<file path="config.mk">
export PLATFORM = asap7
export DESIGN_NAME = vga_timing_gen
export DESIGN_NICKNAME = d
export VERILOG_FILES = /design/src/rtl/vga_timing_gen.sv
export SDC_FILE = /design/constraint.sdc
export NUM_CORES = 1
export LEC_CHECK = 0
export ABC_AREA = 1
export BUFFER_PORTS_ARGS = -buffer_cell BUFx4_ASAP7_75t_R
export CORE_UTILIZATION = 52
export CORNER = TC
export CTS_CLUSTER_SIZE = 28
export DETAILED_ROUTE_END_ITERATION = 8
export PLACE_DENSITY_LB_ADDON = 0.1
export SLEW_MARGIN = 25
export SYNTH_ARGS = -nofsm -noshare
export SYNTH_HDL_FRONTEND = slang
export SYNTH_SLANG_ARGS = --single-unit
</file>
<file path="constraint.sdc">
# times in ps, capacitances in fF
create_clock -name clk -period 2200 [get_ports clk]
set_clock_uncertainty 5 [all_clocks]
set_input_delay 110 -clock clk [delete_from_list [all_inputs] [get_ports clk]]
set_output_delay 110 -clock clk [all_outputs]
set_load 5 [all_outputs]
</file>
<file path="src/rtl/vga_timing_gen.sv">
// Programmable VGA raster timing generator with a frame-synchronous config
// shadow, pixel clock enable and fully registered, zero-skew outputs.
module vga_timing_gen #(
  parameter int              W       = 12,
  parameter logic [4*W-1:0]  DEF_H   = {12'd16, 12'd640, 12'd48, 12'd96},
  parameter logic [4*W-1:0]  DEF_V   = {12'd10, 12'd480, 12'd33, 12'd2},
  parameter logic [1:0]      DEF_POL = 2'b00
) (
  input  logic           clk,
  input  logic           rst,
  input  logic           ce,
  input  logic           en,
  input  logic [4*W-1:0] cfg_h,
  input  logic [4*W-1:0] cfg_v,
  input  logic [1:0]     cfg_pol,
  input  logic           cfg_valid,
  output logic           cfg_ack,
  output logic           hsync,
  output logic           vsync,
  output logic           de,
  output logic [W-1:0]   x,
  output logic [W-1:0]   y,
  output logic [W-1:0]   hcount,
  output logic [W-1:0]   vcount,
  output logic           line_start,
  output logic           frame_start
);

  function automatic logic [W-1:0] f_sync(input logic [4*W-1:0] t);
    return t[W-1:0];
  endfunction

  function automatic logic [W-1:0] f_bp(input logic [4*W-1:0] t);
    return t[2*W-1:W];
  endfunction

  function automatic logic [W-1:0] f_act(input logic [4*W-1:0] t);
    return t[3*W-1:2*W];
  endfunction

  function automatic logic [W-1:0] f_fp(input logic [4*W-1:0] t);
    return t[4*W-1:3*W];
  endfunction

  function automatic logic [W-1:0] f_total(input logic [4*W-1:0] t);
    return f_sync(t) + f_bp(t) + f_act(t) + f_fp(t);
  endfunction

  function automatic logic f_in_act(input logic [W-1:0] c, input logic [4*W-1:0] t);
    return (c >= f_sync(t) + f_bp(t)) && (c < f_sync(t) + f_bp(t) + f_act(t));
  endfunction

  logic [4*W-1:0] cur_h_q, cur_h_d, cur_v_q, cur_v_d;
  logic [4*W-1:0] shd_h_q, shd_h_d, shd_v_q, shd_v_d;
  logic [4*W-1:0] src_h, src_v;
  logic [1:0]     cur_pol_q, cur_pol_d, shd_pol_q, shd_pol_d, src_pol;
  logic           pending_q, pending_d, run_q, run_d;
  logic           h_last, v_last, at_end, apply;

  logic [W-1:0]   hcount_q, hcount_d, vcount_q, vcount_d;
  logic [W-1:0]   x_q, x_d, y_q, y_d;
  logic           hsync_q, hsync_d, vsync_q, vsync_d, de_q, de_d;
  logic           line_q, line_d, frame_q, frame_d, ack_q;
  logic           h_on, v_on;

  // Config shadow; a write landing on the apply edge bypasses the shadow.
  always_comb begin
    src_h     = cfg_valid ? cfg_h   : shd_h_q;
    src_v     = cfg_valid ? cfg_v   : shd_v_q;
    src_pol   = cfg_valid ? cfg_pol : shd_pol_q;
    h_last    = hcount_q >= f_total(cur_h_q) - 1'b1;
    v_last    = vcount_q >= f_total(cur_v_q) - 1'b1;
    at_end    = en & ce & run_q & h_last & v_last;
    apply     = (~en | at_end) & (pending_q | cfg_valid);
    cur_h_d   = apply ? src_h   : cur_h_q;
    cur_v_d   = apply ? src_v   : cur_v_q;
    cur_pol_d = apply ? src_pol : cur_pol_q;
    shd_h_d   = cfg_valid ? cfg_h   : shd_h_q;
    shd_v_d   = cfg_valid ? cfg_v   : shd_v_q;
    shd_pol_d = cfg_valid ? cfg_pol : shd_pol_q;
    if (apply)          pending_d = 1'b0;
    else if (cfg_valid) pending_d = 1'b1;
    else                pending_d = pending_q;
  end

  // Outputs are decoded from the next count with the next timing, so after
  // the register they describe exactly the count they sit beside.
  always_comb begin
    hcount_d = hcount_q;
    vcount_d = vcount_q;
    run_d    = run_q;
    hsync_d  = hsync_q;
    vsync_d  = vsync_q;
    de_d     = de_q;
    x_d      = x_q;
    y_d      = y_q;
    line_d   = line_q;
    frame_d  = frame_q;
    h_on     = 1'b0;
    v_on     = 1'b0;
    if (!en) begin
      hcount_d = '0;
      vcount_d = '0;
      run_d    = 1'b0;
      hsync_d  = ~cur_pol_d[0];
      vsync_d  = ~cur_pol_d[1];
      de_d     = 1'b0;
      x_d      = '0;
      y_d      = '0;
      line_d   = 1'b0;
      frame_d  = 1'b0;
    end else if (ce) begin
      run_d = 1'b1;
      if (!run_q) begin
        hcount_d = '0;
        vcount_d = '0;
      end else if (h_last) begin
        hcount_d = '0;
        vcount_d = v_last ? '0 : vcount_q + 1'b1;
      end else begin
        hcount_d = hcount_q + 1'b1;
      end
      h_on    = f_in_act(hcount_d, cur_h_d);
      v_on    = f_in_act(vcount_d, cur_v_d);
      hsync_d = (hcount_d < f_sync(cur_h_d)) ~^ cur_pol_d[0];
      vsync_d = (vcount_d < f_sync(cur_v_d)) ~^ cur_pol_d[1];
      de_d    = h_on & v_on;
      x_d     = (h_on & v_on) ? hcount_d - f_sync(cur_h_d) - f_bp(cur_h_d) : '0;
      y_d     = v_on ? vcount_d - f_sync(cur_v_d) - f_bp(cur_v_d) : '0;
      line_d  = (hcount_d == '0);
      frame_d = (hcount_d == '0) && (vcount_d == '0);
    end
  end

  always_ff @(posedge clk or negedge rst) begin
    if (!rst) begin
      cur_h_q   <= DEF_H;
      cur_v_q   <= DEF_V;
      cur_pol_q <= DEF_POL;
      shd_h_q   <= DEF_H;
      shd_v_q   <= DEF_V;
      shd_pol_q <= DEF_POL;
      pending_q <= 1'b0;
      run_q     <= 1'b0;
      hcount_q  <= '0;
      vcount_q  <= '0;
      hsync_q   <= ~DEF_POL[0];
      vsync_q   <= ~DEF_POL[1];
      de_q      <= 1'b0;
      x_q       <= '0;
      y_q       <= '0;
      line_q    <= 1'b0;
      frame_q   <= 1'b0;
      ack_q     <= 1'b0;
    end else begin
      cur_h_q   <= cur_h_d;
      cur_v_q   <= cur_v_d;
      cur_pol_q <= cur_pol_d;
      shd_h_q   <= shd_h_d;
      shd_v_q   <= shd_v_d;
      shd_pol_q <= shd_pol_d;
      pending_q <= pending_d;
      run_q     <= run_d;
      hcount_q  <= hcount_d;
      vcount_q  <= vcount_d;
      hsync_q   <= hsync_d;
      vsync_q   <= vsync_d;
      de_q      <= de_d;
      x_q       <= x_d;
      y_q       <= y_d;
      line_q    <= line_d;
      frame_q   <= frame_d;
      ack_q     <= apply;
    end
  end

  assign cfg_ack     = ack_q;
  assign hsync       = hsync_q;
  assign vsync       = vsync_q;
  assign de          = de_q;
  assign x           = x_q;
  assign y           = y_q;
  assign hcount      = hcount_q;
  assign vcount      = vcount_q;
  assign line_start  = line_q;
  assign frame_start = frame_q;

endmodule
</file>
==> flow_metrics.tcl, run 1 <==
set metrics [dict create \
    outcome "finished clean" \
    wl_per_cell_um 2.423 \
    syn_area_per_cell_um2 0.1277 \
    fp.dieH_um 26.00 \
    max-slew-margin-rel_pct 28.81 \
    worst_pin_slew_ps 227.8 \
    yosysWarningCount 1 \
    min_path_type "input port to asynchronous set/reset pin" \
    cp.required_ps 2252 \
    numPortBuffers 156 \
    cts_max_path_buffers 3 \
    clkTransAtPathRegs_ps 18 \
    nNetsFinal 2886 \
    rows 88 \
    cts_tree "built" \
    yosys.area.top_type "DFFASRHQNx1" \
    vias 21030 \
    leakagePower_nw 221.8 \
    insertion_delay_ps 90 \
    place_ws_ps 606.9 \
    slew_violations 0 \
    post-route-period-util_pct 74.25 \
    cts-root-buf "BUFx8" \
    utilization_pct 58.57 \
    gp_congestion 0.6246 \
    dr.pass1.iters 4 \
    fill_cells 3114 \
    fmaxAchievable_mhz 612.2 \
    avgViaCountPerCell 7.288 \
    pin_count 157 \
    hpwlAfterDp_mm 5.717 \
    final.setup.tns_ps 0 \
    rsz0062_at_grt "no" \
    die_w_um 26.00 \
    drive_gt1_share_pct 20.67 \
    synth_area_um2 299.5 \
    drv_cap 0 \
    endpoint_kind "flop" \
    grt_pass1_vias 18820 \
    irDropWorstVdd_mv 1.059 \
    worstPathMaxFanout 66 \
    synth-seq-area-share_pct 31.89 \
    post-cts-setup-buffers 0 \
    diodes 0 \
    multi_input_area_um2 177.5 \
    slowest_stage "FAx1" \
    grt_max_degree 126 \
    synth_top_area_share_pct 31.89 \
    worstSetupPathType "flop to flop" \
    syn_to_final_growth_pct 11.14 \
    start_kind "flop" \
    overflow 0 \
    cts_resized 0 \
    post-route-min-period_ps 1633 \
    drt-total-wl_mm 6.989 \
    dieArea_um2 675.9 \
    hold_viol 0 \
    worst_path_largest_cell_delay_ps 142 \
    htreeDepth 1 \
    synth.area.top_cells "DFFASRHQNx1 (32%), NAND2x1 (8.7%), NOR2x1 (7.2%), OAI21x1 (6.8%), INVx1 (6.3%)" \
    ys_ff_latch 252 \
    fin_cells 2885 \
    setup_violations 0 \
    drtIter0Drc 402 \
    powerDensity_nw_per_um2 2489 \
    core_area_um2 568.4 \
    initial_core_util_pct 52.70 \
    track_usage_pct 12.51 \
    grt_pass1_wl_mm 10.62 \
    placed_cells_incl_taps 2855 \
    drc 0 \
    cts_buffers 17 \
    synth_cell_types 39 \
    ant_nets 0 \
    power_uw 828.4 \
    clock_sinks 252 \
    postCtsHoldBufs 0 \
    synthCells 2345 \
    setup_slack_ps 566.5 \
    critPathArrivalTime_ps 1685 \
    register_area_um2 95.53 \
]
[per-layer routing]
layer  GRT usage [%]  wire [um]  vias up  share of wire, %
M4             2.716        737      125                11
M3             25.72       3471     1260                50
M2             31.01       2655    12060                38
M5             1.548        124        0               1.8
M6                 0          0        0                 0
M7                 0          0        -                 0
M1                 -          -     7583                 -
[cell usage after synthesis (all sizes together)]
cell,n
AO22,37
AOI211,3
XOR2,96
AO32,4
AND2,43
BUF,85
OA21,97
OR3,21
MAJ,11
NAND3,22
OR4,1
AOI22,8
OAI21,174
AO221,4
NOR2,256
DFFASRHQN,252
AOI21,111
TIEHI,1
OR2,10
FA,84
NOR3,18
OA22,4
XNOR2,41
NAND2,344
AO21,141
AND3,18
INV,440
OAI22,19
[area by class of cell]
class | count | share of cell area (%)
inverter | 440 | 5.816
sequential | 252 | 28.70
clock inverter | 9 | 0.2847
timing repair buffer | 169 | 5.361
clock buffer | 20 | 1.673
tie | 252 | 3.311
multi-input combinational | 1567 | 53.32
tap | 176 | 1.542
[cell families after synthesis]
group           Yosys count  share of synthesized area [%]
compound gates          602                          22.18
xor+xnor                137                          7.350
fa+ha+maj                95                          6.206
buf+inv                 525                          8.835
flops                   252                          31.89
other cells               1                        0.01460
simple gates            733                          23.52
[cells in the final DEF, fill, tap and decap left out, types with 6 or more instances in the layout]
cell and n:
AOI22x1 8, TIEHIx1 252, NAND2x1 299, BUFx4 154, OR2x2 10, BUFx8 6, MAJx2 11, OAI21x1 174
NOR2x2 10, NOR2x1 246, AND3x1 18, BUFx16f 14, INVx1 433, NOR3x1 18, OAI22x1 19, AOI21x1 111
XOR2x2 93, AO21x1 141, XNOR2x2 41, OA21x2 97, NAND3x1 21, AND2x2 42, AO22x1 37, DFFASRHQNx1 252
INVx2 6, FAx1 84, NAND2x2 45, BUFx3 8, OR3x1 21
[critical path: cells and delay by family (launching register included)]
| kind | cells | cell delay [ps] |
|---|---|---|
| and+or+nand+nor | 16 | 380 |
| adders and majority gates | 7 | 472 |
| DFF | 1 | 82 |
| xor gates and xnor gates | 1 | 33 |
| buffers and inverters | 12 | 297 |
| AOI/OAI and AO/OA | 12 | 245 |
[path summary, 6_finish.rpt]
check | from | end | slack [ps] | cells after the start
min in group clk | cfg_v[40] | shd_v_q[40] | 43 | 2
min reg2reg | y[10] | y[10] | 53 | 1
max reg2reg | cur_h_q[0] | y[3] | 567 | 48
max | cur_h_q[0] | y[3] | 567 | 48
max in group asynchronous | rst | cur_h_q[31] | 1915 | 3
min | rst | cur_h_q[18] | 18 | 1
[power by group]
group	switching (mW)	internal (mW)	total [mW]
Clock	0.0542	0.0559	0.110
Combinational	0.344	0.247	0.590
Sequential	0.0115	0.116	0.128
Total	0.409	0.419	0.828
[through the flow]
step	instance area (um^2)	hold WS, ps
2_1_floorplan	310.5	49.76
5_1_grt	332.9	10.60
4_1_cts	332.5	25.00
6_report	332.9	17.56
3_5_place_dp	325.9	52.15
3_3_place_gp	325.9	53.16
[sequential cells by signal, summed over array words and instances, names as in the netlist, 2 cells and up]
register / count
shd_v_q: 48
x: 12
cur_v_q: 48
cur_h_q: 48
shd_h_q: 48
cur_pol_q: 2
hcount: 12
shd_pol_q: 2
y: 12
vcount: 12
No activity file was read; power rests on OpenSTA's default activity.
==> run 2, diff against run 1 <==
==> constraint.sdc (replaced) <==
# times in ps, capacitances in fF
create_clock -name clk -period 1390 [get_ports clk]
set_clock_uncertainty 5 [all_clocks]
set_input_delay 69.5 -clock clk [delete_from_list [all_inputs] [get_ports clk]]
set_output_delay 69.5 -clock clk [all_outputs]
set_load 5 [all_outputs]
==> run 2 against run 1 <==
Effect of this change:
- non-clock buffer count increased by 62
- combinational power increased by 62%
- clock power increased by 57%
- maximum frequency increased by 20%
==> flow_metrics.tcl, run 2 (synthesis results as in run 1) <==
set metrics [dict create \
    pin_count 157 \
    max-slew-margin-rel_pct 22.92 \
    grt_pass1_wl_mm 10.17 \
    cp.required_ps 1445 \
    leakagePower_nw 230.2 \
    diodes 0 \
    overflow 0 \
    wl_m2_mm 2.637 \
    track_usage_pct 11.63 \
    grt_pass1_vias 18650 \
    final_cell_mix "INVx1 (426), NAND2x1 (296), DFFASRHQNx1 (252), TIEHIx1 (252), NOR2x1 (246)" \
    hold_depth 2 \
    vias 20750 \
    syn_to_final_growth_pct 13.24 \
    die_w_um 26.00 \
    drt-total-wl_mm 6.510 \
    wl_m3_mm 3.088 \
    fmaxAchievable_mhz 733.4 \
    rows 88 \
    dr.pass1.iters 3 \
    drc 0 \
    setup_violations 0 \
    powerDensity_nw_per_um2 3925 \
    clock_sinks 252 \
    gp_congestion 0.5904 \
    hp-start "cfg_h[25]" \
    drv_cap 0 \
    initial_core_util_pct 52.70 \
    numPortBuffers 156 \
    ant_nets 0 \
    post-route-period-util_pct 98.10 \
    worst_pin_slew_ps 246.7 \
    post-route-min-period_ps 1364 \
    outcome "finished clean" \
    wl_per_cell_um 2.209 \
    drive_gt1_share_pct 22.84 \
    htreeDepth 1 \
    slowest_stage "DFFASRHQNx1" \
    min_path_type "input port to flop" \
    endpoint_kind "flop" \
    power_mw 1.331 \
    worstPathMaxFanout 7 \
    worst_path_largest_cell_delay_ps 68 \
    fp.dieH_um 26.00 \
    cts_buffers 17 \
    cts-root-buf "BUFx8" \
    rsz0062_at_grt "yes" \
    start_kind "flop" \
    reg2reg_slack_ps 26 \
    r2r-start "cur_v_q[1]" \
    grt_max_degree 116 \
    final_common_cell "INVx1" \
    slew_violations 0 \
    clkTransAtPathRegs_ps 20 \
    cts_max_path_buffers 3 \
    r2r_cells 53 \
    core_area_um2 568.4 \
    insertion_delay_ps 91 \
    drtIter0Drc 571 \
    cts_tree "built" \
    hpwlAfterDp_mm 5.207 \
    wl_m4_um 682 \
    final.setup.tns_ps 0 \
    irDropWorstVdd_mv 1.981 \
    worstSetupPathType "flop to flop" \
    critPathArrivalTime_ps 1419 \
    r2r_end "x[0]" \
    hold_end "shd_h_q[25]" \
    nNetsFinal 2949 \
    hold_viol 0 \
    cpMostUsedCell "FAx1" \
    avgViaCountPerCell 7.041 \
    dieArea_um2 675.9 \
]
## run 2: cell count changes in the layout (fill, tap and decap cells not counted), moves of 2 or more
cell / before / now
INVx1: 433 / 426
BUFx4: 154 / 156
INVx2: 6 / 13
INVx5: 4 / 2
BUFx3: 8 / 45
BUFx2: 0 / 19
INVx6: 4 / 1
NAND2x2: 45 / 49
INVx8: 0 / 2
NAND2x1: 299 / 296
BUFx6f: 2 / 4
BUFx10: 3 / 5
## run 2: metal layers
layer,global-route usage [%],part of all wire (%)
M2,30.71,41
M3,22.47,47
M4,2.436,10
M5,1.405,1.6
M6,0,0
M7,0,0
## run 2: stage by stage
step	instance area (um^2)	setup slack (ps)	hold slack (ps)	utilization, %	std cells
2_1_floorplan	311.8	-60.39	37.83	-	2596
3_3_place_gp	327.4	-21.06	52.54	57.60	2867
3_5_place_dp	327.4	-44.08	52.71	57.60	2867
4_1_cts	336.4	10.13	0.001450	59.19	2919
5_1_grt	339.2	-32.12	0.06871	59.67	2947
6_report	339.2	26.45	4.337	59.67	2947
## run 2: worst max-delay path by stage
stage,cells after the start,to,start,slack [ps]
final,53,x[0],cur_v_q[1],26
after global routing,53,x[3],cur_v_q[1],-32
after CTS,52,x[0],cur_h_q[13],10
after detailed placement,52,x[1],cur_h_q[0],-44
after global placement,51,x[1],cur_h_q[13],-21
after floorplan,60,x[3],cur_h_q[12],-60
## run 2: cell type report
| class | instances | area [um^2] |
|---|---|---|
| Fill cell | 3187 | 229.2 |
| Multi-Input combinational cell | 1568 | 177.9 |
| Sequential cell | 252 | 95.53 |
| Timing Repair Buffer | 231 | 23.24 |
| Inverter | 440 | 19.46 |
| Tie cell | 252 | 11.02 |
| Clock buffer | 20 | 5.468 |
| Tap cell | 176 | 5.132 |
| Clock inverter | 8 | 1.385 |
## run 2: what timing repair did
| action | 4_1_cts | 5_1_grt |
|---|---|---|
| hold buffers | 11 | 7 |
| endpoints found under the hold margin | 47 | 9 |
| gates resized for setup | 2 | 9 |
| setup endpoints to repair | 25 | 25 |
| setup buffers | 11 | 19 |
| pin swaps | 8 | 35 |
| cloned | 2 | 2 |
## run 2: report_power, final
| group | switching, mW | total [mW] | internal (mW) |
|---|---|---|---|
| Clock | 0.0862 | 0.173 | 0.0872 |
| Sequential | 0.0164 | 0.201 | 0.184 |
| Combinational | 0.551 | 0.957 | 0.406 |
| Total | 0.654 | 1.33 | 0.677 |
## run 2: worst max-delay path, delay by kind of cell, from the launching register on
family,cells,cell delay (ps)
adder cells (fa/ha/maj),9,338
buffers and inverters,15,313
AND/OR/NAND/NOR,13,251
AO/OA/AOI/OAI,13,227
XOR/XNOR,3,120
flip-flops,1,68
==> run 3, diff against run 2 <==
--- a/config.mk
+++ b/config.mk
@@ -7,7 +7,9 @@
 export LEC_CHECK = 0
 export ABC_AREA = 1
 export BUFFER_PORTS_ARGS = -buffer_cell BUFx4_ASAP7_75t_R
-export CORE_UTILIZATION = 52
+export CELL_PAD_IN_SITES_DETAIL_PLACEMENT = 1
+export CELL_PAD_IN_SITES_GLOBAL_PLACEMENT = 1
+export CORE_UTILIZATION = 45
 export CORNER = TC
 export CTS_CLUSTER_SIZE = 28
 export DETAILED_ROUTE_END_ITERATION = 8
==> run 3 against run 2 <==
Effect of this change:
- routed wire length up 12%
- flip-flop and latch count unchanged
- critical path type unchanged
- highest routed layer unchanged
- largest cell class unchanged
- utilization down 7.6 points
==> flow_metrics.tcl, run 3 (synthesis results as in run 1) <==
set metrics [dict create \
    outcome "finished clean" \
    crit_start "cur_v_q[1]" \
    cts_tree "built" \
    hold_viol 0 \
    grt_max_degree 98 \
    power_mw 1.345 \
    wl_per_cell_um 2.387 \
    post-route-min-period_ps 1357 \
    crit_end "x[3]" \
    fill_cells 4670 \
    dieArea_um2 772.8 \
    drt-total-wl_mm 7.261 \
    leakagePower_nw 234.6 \
    drive_gt1_share_pct 23.75 \
    vias 21040 \
    core_area_um2 660.7 \
    worst-path-stages 52 \
    fp.dieH_um 27.80 \
    endpoint_kind "flop" \
    cts_max_path_buffers 3 \
    pin_count 157 \
    min_path_type "input port to flop" \
    final_cell_mix "INVx1 (426), NAND2x1 (295), DFFASRHQNx1 (252), TIEHIx1 (252), NOR2x1 (246)" \
    cp.buffers_inverters 15 \
    rsz0062_at_grt "yes" \
    critPathArrivalTime_ps 1415 \
    grt_pass1_vias 19990 \
    setup_violations 0 \
    hpwlAfterDp_mm 5.740 \
    dr.pass1.iters 4 \
    post-route-period-util_pct 97.61 \
    track_usage_pct 11.26 \
    worst_path_largest_cell_delay_ps 68 \
    diodes 0 \
    worst_pin_slew_ps 247.0 \
    placed_area_um2 329.2 \
    ant_nets 0 \
    htreeDepth 1 \
    r2r_cells 52 \
    p_seq_share_pct 14.9 \
    clkTransAtPathRegs_ps 17 \
    drtIter0Drc 395 \
    worstPathMaxFanout 8 \
    critPathTopFamily "adder cells" \
    fmaxAchievable_mhz 737.1 \
    powerDensity_nw_per_um2 3913 \
    drv_cap 0 \
    gp_congestion 0.5917 \
    numPortBuffers 156 \
    start_kind "flop" \
    slew_violations 0 \
    nNetsFinal 2981 \
    slowest_stage "DFFASRHQNx1" \
    cts_buffers 17 \
    utilization_pct 52.03 \
    max-slew-margin-rel_pct 22.81 \
    worstSetupPathType "flop to flop" \
    cp.required_ps 1448 \
    overflow 0 \
    grt_pass1_wl_mm 11.07 \
    irDropWorstVdd_mv 1.963 \
    cpMostUsedCell "INVx1" \
    insertion_delay_ps 92 \
    r2r_end "x[3]" \
    drc 0 \
    hold_ws_ps 5.422 \
    final_common_cell "INVx1" \
    rows 95 \
    placed_cells_incl_taps 2932 \
    clock_sinks 252 \
    intPower_uw 683.4 \
    stdcell_area_um2 343.8 \
    fin_cells 3042 \
    p_sw_share_pct 49.17 \
    avgViaCountPerCell 6.918 \
    p_comb_share_pct 72.7 \
    initial_core_util_pct 45.33 \
    die_w_um 27.80 \
    r2r-start "cur_v_q[1]" \
    power.switching_uw 661.4 \
    cts-root-buf "BUFx8" \
    clkPwrFrac_pct 12.3 \
    reg2reg_slack_ps 33 \
    syn_to_final_growth_pct 14.77 \
]
## run 3: changes by cell type in the layout (fill, tap and decap cells not counted), sizes merged
cell / before / now
BUF: 251 / 285
INV: 446 / 447
CKINVDC: 2 / 0
## run 3: worst min-delay path by stage
stage	endpoint	slack [ps]	from	cells past startpoint
after CTS	cur_v_q[22]	0.2	rst	2
after detailed placement	y[8]	53	y[8]	1
final	shd_v_q[29]	5	cfg_v[29]	2
after global routing	shd_v_q[25]	0.001	cfg_v[25]	2
after global placement	de	52	de	1
after floorplan	cur_h_q[16]	38	rst	0
## run 3: power groups by stage
stage               clock network, mW  registers, mW  logic (mW)
floorplan                           0          0.203       0.852
global placement                    0          0.204       0.935
detailed placement                  0          0.205       0.949
CTS                             0.168          0.201       0.958
global route                    0.175          0.202        1.03
finish                          0.166          0.201       0.978
## run 3: layout make-up
| type | count | area [um^2] | share of cell area, % |
|---|---|---|---|
| Clock inverter | 7 | 0.6853 | 0.1993 |
| Timing Repair Buffer | 263 | 26.87 | 7.817 |
| Tie cell | 252 | 11.02 | 3.207 |
| Multi-Input combinational cell | 1568 | 177.9 | 51.74 |
| Clock buffer | 22 | 5.380 | 1.565 |
| Tap cell | 238 | 6.940 | 2.019 |
| Inverter | 440 | 19.46 | 5.662 |
| Sequential cell | 252 | 95.53 | 27.79 |
## run 3: per-layer routing
layer | share of wire (%) | global-route usage, % | wire length [um] | up-vias
M7 | 0 | 0 | 0 | -
M6 | 0 | 0 | 0 | 0
M5 | 1.4 | 1.229 | 101 | 0
M4 | 7.6 | 2.031 | 550 | 104
M3 | 49 | 22.91 | 3576 | 867
M2 | 42 | 28.69 | 3032 | 12300
M1 | - | - | - | 7775
## run 3: timing repair
item                                   in CTS  in global routing
gates resized for setup                     1                 13
endpoints found under the hold margin      57                 14
setup buffers                              11                 38
pin swaps                                   9                 31
cloned                                      1                  2
setup endpoints to repair                  25                 25
hold buffers                               22                  4
## run 3: stage by stage
stage | TNS (ps) | worst slack [ps]
5_1_grt | -456.4 | -24.54
3_5_place_dp | -1058 | -44.37
4_1_cts | 0 | 3.858
2_1_floorplan | -1279 | -60.39
6_report | 0 | 33.27
3_3_place_gp | -117.8 | -7.823
